**src/rtl/databreak_ctrl.sv**
```systemverilog
// Data-break (DMA) controller: steals one RAM cycle from the CPU at an instruction boundary.
// Optional read-increment-write requests are enabled by defining DATABREAK_MEMINC_EN.
module databreak_ctrl #(
  parameter int PRIO_FIXED = 0,
  parameter int STALL_MAX  = 15
) (
  input  logic        SYSCLK,
  input  logic        RESET,
  input  logic        BRK_OK,
  input  logic        CPU_HALTED,
  output logic        CPU_STALL,
  output logic        BUS_OWN,
  output logic [11:0] RAM_ADDR,
  output logic [11:0] RAM_WDATA,
  input  logic [11:0] RAM_RDATA,
  output logic        RAM_OE,
  output logic        RAM_WE,
  input  logic        REQ0,
  input  logic        REQ1,
  input  logic [11:0] ADDR0,
  input  logic [11:0] ADDR1,
  input  logic        WR0,
  input  logic        WR1,
  input  logic [11:0] WDATA0,
  input  logic [11:0] WDATA1,
`ifdef DATABREAK_MEMINC_EN
  input  logic        INC0,
  input  logic        INC1,
  output logic        OVF,
`endif
  output logic        ACK0,
  output logic        ACK1,
  output logic [11:0] RDATA,
  output logic        ERR
);

  localparam int CNT_W = (STALL_MAX > 1) ? $clog2(STALL_MAX) : 1;

  typedef enum logic [2:0] {
    S_IDLE, S_WAIT, S_ADDR, S_DATA, S_WRITE, S_ACK
  } state_t;

  state_t           state, state_d;
  logic             gnt_q, wr_q, inc_q, last_q, err_q;
  logic [CNT_W-1:0] cnt_q;
  logic [11:0]      addr_q, wdata_q, rdata_q;
  logic             win, inc_sel, brk, timeout, any_req;

  function automatic logic [11:0] inc12(input logic [11:0] v);
    return v + 12'd1;
  endfunction

  assign any_req = REQ0 | REQ1;
  assign brk     = BRK_OK | CPU_HALTED;
  assign timeout = (STALL_MAX != 0) && (cnt_q == CNT_W'(STALL_MAX - 1));

  // On contention the requester not served last wins, unless priority is fixed.
  always_comb begin
    win = ~REQ0;
    if (REQ0 && REQ1) win = (PRIO_FIXED != 0) ? 1'b0 : ~last_q;
  end

`ifdef DATABREAK_MEMINC_EN
  assign inc_sel = win ? (INC1 & ~WR1) : (INC0 & ~WR0);
  assign OVF     = (state == S_ACK) && inc_q && (rdata_q == 12'd0);
`else
  assign inc_sel = 1'b0;
`endif

  always_comb begin
    state_d = state;
    case (state)
      S_IDLE:  if (any_req) state_d = S_WAIT;
      S_WAIT: begin
        if (brk)          state_d = S_ADDR;
        else if (timeout) state_d = S_IDLE;
      end
      S_ADDR:  state_d = S_DATA;
      S_DATA:  state_d = inc_q ? S_WRITE : S_ACK;
      S_WRITE: state_d = S_ACK;
      S_ACK:   state_d = S_IDLE;
      default: state_d = S_IDLE;
    endcase
  end

  always_ff @(posedge SYSCLK) begin
    if (RESET) begin
      state   <= S_IDLE;
      gnt_q   <= 1'b0;
      wr_q    <= 1'b0;
      inc_q   <= 1'b0;
      last_q  <= 1'b1;
      cnt_q   <= '0;
      err_q   <= 1'b0;
      rdata_q <= 12'd0;
    end else begin
      state <= state_d;
      err_q <= (state == S_WAIT) && !brk && timeout;
      case (state)
        S_IDLE: begin
          if (any_req) begin
            gnt_q <= win;
            wr_q  <= win ? WR1 : WR0;
            inc_q <= inc_sel;
          end
          cnt_q <= '0;
        end
        S_WAIT:  cnt_q <= cnt_q + CNT_W'(1);
        S_DATA:  if (!wr_q) rdata_q <= RAM_RDATA;
        S_WRITE: rdata_q <= inc12(rdata_q);
        S_ACK:   last_q <= gnt_q;
        default: ;
      endcase
    end
  end

  // Transaction address/data are only observed while the bus is owned, so no reset.
  always_ff @(posedge SYSCLK) begin
    if (state == S_IDLE && any_req) begin
      addr_q  <= win ? ADDR1 : ADDR0;
      wdata_q <= win ? WDATA1 : WDATA0;
    end
  end

  always_comb begin
    CPU_STALL = (state == S_WAIT) || (state == S_ADDR) || (state == S_DATA) || (state == S_WRITE);
    BUS_OWN   = (state == S_ADDR) || (state == S_DATA) || (state == S_WRITE);
    RAM_OE    = (state == S_ADDR) && !wr_q;
    RAM_WE    = ((state == S_ADDR) && wr_q) || (state == S_WRITE);
    RAM_ADDR  = BUS_OWN ? addr_q : 12'd0;
    RAM_WDATA = 12'd0;
    if ((state == S_ADDR) && wr_q) RAM_WDATA = wdata_q;
    else if (state == S_WRITE)     RAM_WDATA = inc12(rdata_q);
    ACK0      = (state == S_ACK) && !gnt_q;
    ACK1      = (state == S_ACK) && gnt_q;
    RDATA     = rdata_q;
    ERR       = err_q;
  end

endmodule

```
**config.mk**
```make
export PLATFORM = asap7
export DESIGN_NAME = databreak_ctrl
export DESIGN_NICKNAME = d
export VERILOG_FILES = /design/src/rtl/databreak_ctrl.sv
export SDC_FILE = /design/constraint.sdc
export NUM_CORES = 1
export LEC_CHECK = 0
export ABC_AREA = 0
export BUFFER_PORTS_ARGS = -buffer_cell BUFx2_ASAP7_75t_R
export CAP_MARGIN = 20
export CORE_MARGIN = 1
export CORE_UTILIZATION = 45
export CORNER = TC
export DETAILED_ROUTE_END_ITERATION = 10
export GPL_ROUTABILITY_DRIVEN = 0
export GPL_TIMING_DRIVEN = 0
export PLACE_DENSITY = 0.73
export RECOVER_POWER = 50
export SYNTH_ARGS = -nofsm -noshare
export SYNTH_HDL_FRONTEND = slang
export SYNTH_SLANG_ARGS = --single-unit
export TNS_END_PERCENT = 1
```
**constraint.sdc**
```tcl
# times in ps, capacitances in fF
create_clock -name SYSCLK -period 300 [get_ports SYSCLK]
set_clock_uncertainty 15 [all_clocks]
set_input_delay 15 -clock SYSCLK [delete_from_list [all_inputs] [get_ports SYSCLK]]
set_output_delay 15 -clock SYSCLK [all_outputs]
set_load 2 [all_outputs]
```
Yosys cells after proc, flatten, opt, wreduce, memory -nomap -nowiden
Index checks and enable logic that the tools add are counted.

$add $sub $neg: 2. Equality and inequality tests: 9. Muxes and demuxes: 14. Bitwise gates (word level): 4. Reductions and logical operators: 24.

Operator list (number): 12-bit two-way mux (6); 12-bit one-hot mux with 2 select lines (1); 12-bit by 1-bit adder with 12-bit output (second input constant) (1); 3-bit one-hot mux with 4 select lines (1); 3-bit two-way mux (3); 1-bit logical AND (8); 4-bit one-hot mux with 2 select lines (1); 3-bit by 2-bit equality test with 1-bit output (second input constant) (2); 3-bit equality test (second input constant) (2); 1-bit logical OR (6); 2-bit AND reduction (3); 4-bit by 1-bit adder with 4-bit output (second input constant) (1); 4-bit equality test (second input constant) (1); 2-bit != test (second input constant) (2); 2-bit nonzero test (2); 3-bit by 1-bit equality test with 1-bit output (second input constant) (1); 1-bit zero test (3); 3-bit zero test (1); 3-bit != test (second input constant) (1); 1-bit two-way mux (2); 1-bit NOT (2); 1-bit bitwise OR (2); 2-bit OR reduction (1).

Register bits after elaboration: 47. Input port bits: 68.

Depth between registers and ports, before layout
Gate-level depths: netlist of the first run.

Depth after elaboration: 4. Gate-level depth with buffers: 7. Gate-level depth less buffers: 5.

Least setup slack after synthesis of the first run
OpenSTA, ideal clock, no wires.

Kind: register to output. From: reg rdata_q[1], in the netlist RDATA[1]. To: out RAM_WDATA[11]. Arrival time: 254.8 ps. Data required time: 270.0 ps. Path slack: 15.2 ps. Cell stages (with the launch flop): 8. Buffers on the path: 2. Cells stage by stage: DFFHQNx1 > BUFx6f > OR5x1 > BUFx6f > OR5x1 > XNOR2x1 > NAND2x1 > OAI21x1.

Longest elaborated chain between the ends: 3.

Ends and longest elaborated chain: from (decl) (RTL line 46) `logic [11:0] addr_q, wdata_q, rdata_q;`; from (signal assigned) (RTL line 110) `S_WRITE: rdata_q <= inc12(rdata_q);`; 12-bit by 1-bit adder with 12-bit output (RTL line 50) `return v + 12'd1;`; 12-bit two-way mux (RTL line 133) `else if (state == S_WRITE) RAM_WDATA = inc12(rdata_q);`; 12-bit two-way mux (RTL line 132) `if ((state == S_ADDR) && wr_q) RAM_WDATA = wdata_q;`; to (decl) (RTL line 14) `output logic [11:0] RAM_WDATA,`.

Every way passes these cells.

Worst setup path in the final report of the first run
From: reg rdata_q[4], in the netlist RDATA[4]. To: out RAM_WDATA[11].

The elaborated chain is that of the path after synthesis.

==> results of run 1 <==
[worst max-delay path, delay by kind of cell (launching register included)]
kind                   cells  cell delay, ps
AND/OR/NAND/NOR            3             129
flip-flops                 1              63
buffers and inverters      2              44
XOR/XNOR                   1              26
AO/OA/AOI/OAI              1              16
[power breakdown]
group | switching, µW | total [µW] | internal (µW)
Sequential | 33.3 | 279 | 245
Clock | 61.3 | 99.7 | 38.4
Combinational | 100 | 220 | 120
Total | 195 | 598 | 403
[Yosys cell counts]
master	count
AND2x2	9
AND3x1	9
AND4x1	6
AND5x1	1
AO21x1	15
AO221x1	1
AO32x1	17
AOI21x1	28
BUFx2	20
BUFx3	1
BUFx6f	2
DFFHQNx1	47
INVx1	63
NAND2x1	39
NOR2x1	19
NOR2x2	2
OA211x2	26
OA21x2	13
OAI21x1	6
OAI22x1	2
OR2x2	6
OR3x1	10
OR4x1	5
OR5x1	2
XNOR2x1	1
XNOR2x2	3
XOR2x2	1
[metrics by stage]
| stage | std cells | TNS, ps | instance area [µm²] | util [%] | hold slack, ps |
|---|---|---|---|---|---|
| floorplan | 354 | 0 | 40.98 | - | 12.76 |
| global placement | 533 | -245.0 | 50.97 | 56.75 | 31.00 |
| detailed placement | 533 | -267.1 | 50.97 | 56.75 | 31.96 |
| CTS | 661 | -856.3 | 61.38 | 68.34 | -8.236 |
| global route | 680 | -1010 | 62.96 | 70.10 | 1.599 |
| finish | 680 | -743.3 | 62.96 | 70.10 | 3.978 |
[flip-flops by register name, summed over array words and instances (netlist names)]
| name | flops |
|---|---|
| ERR | 1 |
| RDATA | 12 |
| addr_q | 12 |
| cnt_q | 4 |
| gnt_q | 1 |
| last_q | 1 |
| state | 3 |
| wdata_q | 12 |
| wr_q | 1 |
[cell type report]
class / instances / area, µm²
Buffer: 21 / 2.143
Clock buffer: 7 / 0.6853
Clock inverter: 1 / 0.07290
Fill cell: 437 / 26.86
Inverter: 63 / 2.756
Multi-Input combinational cell: 221 / 22.88
Sequential cell: 47 / 13.73
Tap cell: 70 / 2.041
Timing Repair Buffer: 250 / 18.65
[layer usage]
| layer | up-vias | wire length [µm] | global-route usage (%) |
|---|---|---|---|
| M7 | - | 0 | 0 |
| M6 | 0 | 0 | 0 |
| M5 | 0 | 57 | 3.252 |
| M4 | 57 | 139 | 4.933 |
| M3 | 318 | 555 | 21.08 |
| M2 | 2129 | 401 | 21.84 |
| M1 | 1706 | - | - |
[cells by family after synthesis]
kind of cell | synth area share [%]
AOI/OAI and AO/OA | 29.42
xor gates and xnor gates | 1.992
buffers and inverters | 11.21
DFF | 33.44
and+or+nand+nor | 23.94
[path summary, 6_finish.rpt]
| check | endpoint | slack [ps] | depth (start not counted) |
|---|---|---|---|
| worst max register to register | RDATA[6]$_SDFFE_PP0P_ | 0.8 | 7 |
| worst min-delay path | wr_q$_SDFFE_PP0P_ | 4 | 4 |
| worst min register to register | wdata_q[4]$_DFFE_PP_ | 35 | 1 |
| worst max-delay path | RAM_WDATA[11] | -66 | 7 |
[repair_timing]
action / CTS / global route
hold endpoints to repair: 46 / 20
setup buffers: 9 / 1
pin swaps: 2 / 5
resized for setup: 29 / 16
hold buffers: 111 / 20
setup endpoints to repair: 26 / 43
==> run metrics, run 1 <==
largest net degree at the start of global routing 15; cells after synthesis ~350; setup violators final 24; pwr dens about 9500 nW/µm²; commonest non-fill, non-tap cells in the layout 243 x BUFx2, 63 x INVx1, 45 x DFFHQNx1; sequential fraction of the synthesis area roughly a third; height of the die about 12 µm; clk buf depth 2; min cycle time layout approximately 370 ps; fmax 2729 MHz; Worst EP required about 270 ps; Detail Route Antenna Nets 0; syn nets about 420; Final Hold Viols 0; crit-path max FO 5; relative slew slack between 70% and 80%; Pwr Total ~600 µW; total CTS buffers 5; die width 11.54 µm; PortBufs 109; RSZ-0062 raised after global routing true; crit end category output pin; Die Area approximately 130 µm²; crit share post-route 122.1%; slowest stage cell, crit path DFFHQNx1; crit path DAT between 300 and 400 ps; most frequent CP cell OR5x1; antenna diode count 0; Area Overhead vs Synth 53.61%; routed vias/inst slightly above 6; Mean Syn Cell Area around 0.12 µm²; pre-CTS WS -26.18 ps; CTS tree done; crit-path max cell delay ~63 ps; commonest non-fill, non-tap cell in the layout BUFx2; Final WS setup -66.41 ps; crit start category register; vias in the first global route a little over 4000; RR Startpoint state[0]$_SDFFE_PP0P_; CTS root buffer BUFx2; Hold Crit Class in2reg; clk sink count 47; grt ovf 0; Initial DRC Count 100; fraction of layout cells with a size suffix above 1 a little under three fifths; post-synth top area cell DFFHQNx1; post-synth design cell area ~41 µm²; maxcap violations 0; drt total wl between 1000 and 1500 µm; status finished with violations; Total GRT Usage 10.48%; # rows 35; vias post-DR approximately 4200; first-pass GRT wire length 1849 µm; Cell Chain, Critical Path OR5x1, BUFx6f, OR5x1, XNOR2x1, NAND2x1, OAI21x1, BUFx3; DP Wirelength just under 800 µm; Synth area leaders DFFHQNx1 33%, NAND2x1 8.3%, AOI21x1 8.0%, OA211x2 7.4%, INVx1 6.7%; Hold Startpoint WR0; Cell variety after synth 27; # H-tree levels 2; clock latency at the later pin of the worst-skew pair around 57 ps; Slew @ Worst Pin 65.33 ps; violated checks negative setup slack; boundary pin count ~110; drt drc 0; DR pass1 iterations 4; max-slew violations 0; nets@finish 677; synthesis-stage register bit count between 40 and 50; clock slew at reported path FFs ~45 ps; top-area cell type share of the netlist area roughly a third; Crit Path Category reg2out; Max IR drop VDD around 0.0031 V; area of the core ~90 µm²; crit path launch RDATA[4]$_SDFFE_PP0P_; synth warn 1; static leakage ~0.06 µW; Initial Utilization a little under half; wire per inst roughly 1.7 µm
No activity file was read; power rests on OpenSTA's default activity.
==> run 2: changes to the inputs <==
--- a/config.mk
+++ b/config.mk
@@ -11,6 +11,7 @@
 export CORE_MARGIN = 1
 export CORE_UTILIZATION = 45
 export CORNER = TC
+export CTS_BUF_LIST = BUFx4_ASAP7_75t_R
 export DETAILED_ROUTE_END_ITERATION = 10
 export GPL_ROUTABILITY_DRIVEN = 0
 export GPL_TIMING_DRIVEN = 0
==> run 2 against run 1 <==
Compared with the run above: the flow still finishes with violations (negative setup slack); cell area is 1.2% lower; die area stayed put; sequential cell count stayed put; sequential share of layout area is 0.24 points higher.
==> run metrics, run 2 (same netlist as run 1, synthesis figures left out) <==
status finished with violations (unchanged); violated checks negative setup slack (unchanged); clock network fraction of total power 16.1% (was 16.7%); RSZ-0062 raised after global routing true (unchanged); clk sink count 47 (unchanged); crit-path max FO 5 (unchanged); commonest non-fill, non-tap cells in the layout 248 x BUFx2, 63 x INVx1, 46 x DFFHQNx1 (was 243 x BUFx2, 63 x INVx1, 45 x DFFHQNx1); largest net degree at the start of global routing 15 (unchanged); Slew @ Worst Pin 63.33 ps (was 65.33 ps); Hold Startpoint REQ0 (was WR0); DP Wirelength 769.2 µm (unchanged); Setup TNS -853.8 ps (was -743.3 ps); commonest non-fill, non-tap cell in the layout BUFx2 (unchanged); Gate power share 36.9% (was 36.7%); flop-to-flop setup slack -3 ps (was 0.8 ps); pwr dens 9527 nW/µm² (was 9500 nW/µm²); Placed Area 50.97 µm² (unchanged); crit share post-route 120.7% (was 122.1%); # H-tree levels 2 (unchanged); Area Overhead vs Synth 51.80% (was 53.61%); final core occ 69.27% (was 70.10%); crit start category register (unchanged); Final WS setup -61.98 ps (was -66.41 ps); Hold Crit Class in2reg (unchanged); Initial Utilization 45.63% (unchanged); crit path DAT 332 ps (was 336 ps); Pint 397.6 µW (was 403.5 µW); WHS 0.1938 ps (was 3.978 ps); clk buf depth 2 (unchanged); fmax 2763 MHz (was 2729 MHz); max-slew violations 0 (unchanged); Crit Path Category reg2out (unchanged); CTS root buffer BUFx4 (was BUFx2); Total GRT Usage 10.53% (was 10.48%); hold worst-path end state[0]$_SDFFE_PP0P_ (was wr_q$_SDFFE_PP0P_); routed vias/inst 6.261 (was 6.191); wire per inst 1.727 µm (was 1.696 µm); die width 11.54 µm (unchanged); first-pass GRT wire length 1863 µm (was 1849 µm); Pwr Total 592.7 µW (was 598.1 µW); Final Hold Viols 0 (unchanged); clock slew at reported path FFs 26 ps (was 45 ps); DR pass1 iterations 4 (unchanged); Die Area 133.2 µm² (unchanged); WHS Path Cells 5 (was 4); crit end category output pin (unchanged); antenna diode count 0 (unchanged); Max IR drop VDD 0.002858 V (was 0.003143 V); boundary pin count 111 (unchanged); vias in the first global route 4174 (was 4119); R2R cell count 8 (was 7); setup violators final 29 (was 24); Worst EP required 270 ps (about the same); area of the core 89.81 µm² (unchanged); maxcap violations 0 (unchanged); Detail Route Antenna Nets 0 (unchanged); Psw 195.1 µW (was 194.6 µW); crit path launch RDATA[3]$_SDFFE_PP0P_ (was RDATA[4]$_SDFFE_PP0P_); drt drc 0 (unchanged); RR Startpoint state[0]$_SDFFE_PP0P_ (unchanged); drt total wl 1169 µm (was 1153 µm); nets@finish 674 (was 677); height of the die 11.54 µm (unchanged); Initial DRC Count 66 (was 100); Reg power frac 47.1% (was 46.6%); relative slew slack 80.21% (was 79.58%); PortBufs 109 (unchanged); CTS tree done (unchanged); final instance area 62.21 µm² (was 62.96 µm²); vias post-DR 4239 (was 4210); min cycle time layout 362.0 ps (was 366.4 ps); Switching Fraction 32.91% (was 32.53%); Crit Reg-Reg Endpoint addr_q[10]$_DFFE_PP_ (was RDATA[6]$_SDFFE_PP0P_); clock latency at the later pin of the worst-skew pair 59 ps (was 57 ps); grt ovf 0 (unchanged); # rows 35 (unchanged); total CTS buffers 5 (unchanged); fraction of layout cells with a size suffix above 1 56.01% (was 56.39%); static leakage 0.05907 µW (was 0.06108 µW)
run 2: cell count changes in the layout (fill, tap and decap cells not counted), sizes merged:
| cell | delta |
|---|---|
| BUF | -5 |
| INV | +2 |
run 2: final cells by class:
class                           count  area [µm²]
Buffer                             21       1.881
Clock inverter                      3      0.1895
Timing Repair Buffer              247       18.24
Tap cell                           70       2.041
Multi-Input combinational cell    221       22.88
Sequential cell                    47       13.72
Inverter                           63       2.756
Clock buffer                        5      0.5103
Fill cell                         459       27.60
run 2: power by group through the flow:
stage / registers, µW / logic (µW) / clock network (µW)
5_1_grt: 282 / 230 / 101
3_3_place_gp: 287 / 162 / 0
2_1_floorplan: 284 / 123 / 0
4_1_cts: 279 / 213 / 95.4
6_report: 279 / 219 / 95.1
3_5_place_dp: 287 / 164 / 0
run 2: metal layers:
layer  wire, µm  GRT usage [%]
M2          415          21.73
M3          557          20.81
M4          136          5.142
M5           61          3.809
M6            0              0
M7            0              0
run 2: what timing repair did:
action	in CTS	in global routing
setup buffers	9	1
pin swaps	3	3
endpoints found under the setup margin	26	36
hold endpoints to repair	44	17
gates resized for setup	25	5
hold buffers	111	17
run 2: metrics by stage:
step,setup WS (ps),instances
2_1_floorplan,15.20,354
3_3_place_gp,-23.90,533
3_5_place_dp,-26.18,533
4_1_cts,-65.96,661
5_1_grt,-69.27,677
6_report,-61.98,677
run 2: how the worst max path moves through the flow:
stage | to | slack (ps) | cells after the start
finish | RAM_WDATA[11] | -62 | 7
global route | RAM_WDATA[11] | -69 | 7
CTS | RAM_WDATA[11] | -66 | 8
detailed placement | RAM_WDATA[4] | -26 | 6
global placement | RAM_WDATA[4] | -24 | 6
floorplan | RAM_WDATA[11] | 15 | 7
run 2: critical path, cell delays in order (launching register included):
cell and delay (ps):
DFFHQNx1 59, OR5x1 53, BUFx6f 22, OR5x1 54, XNOR2x1 26, NAND2x1 22
OAI21x1 16, BUFx3 22
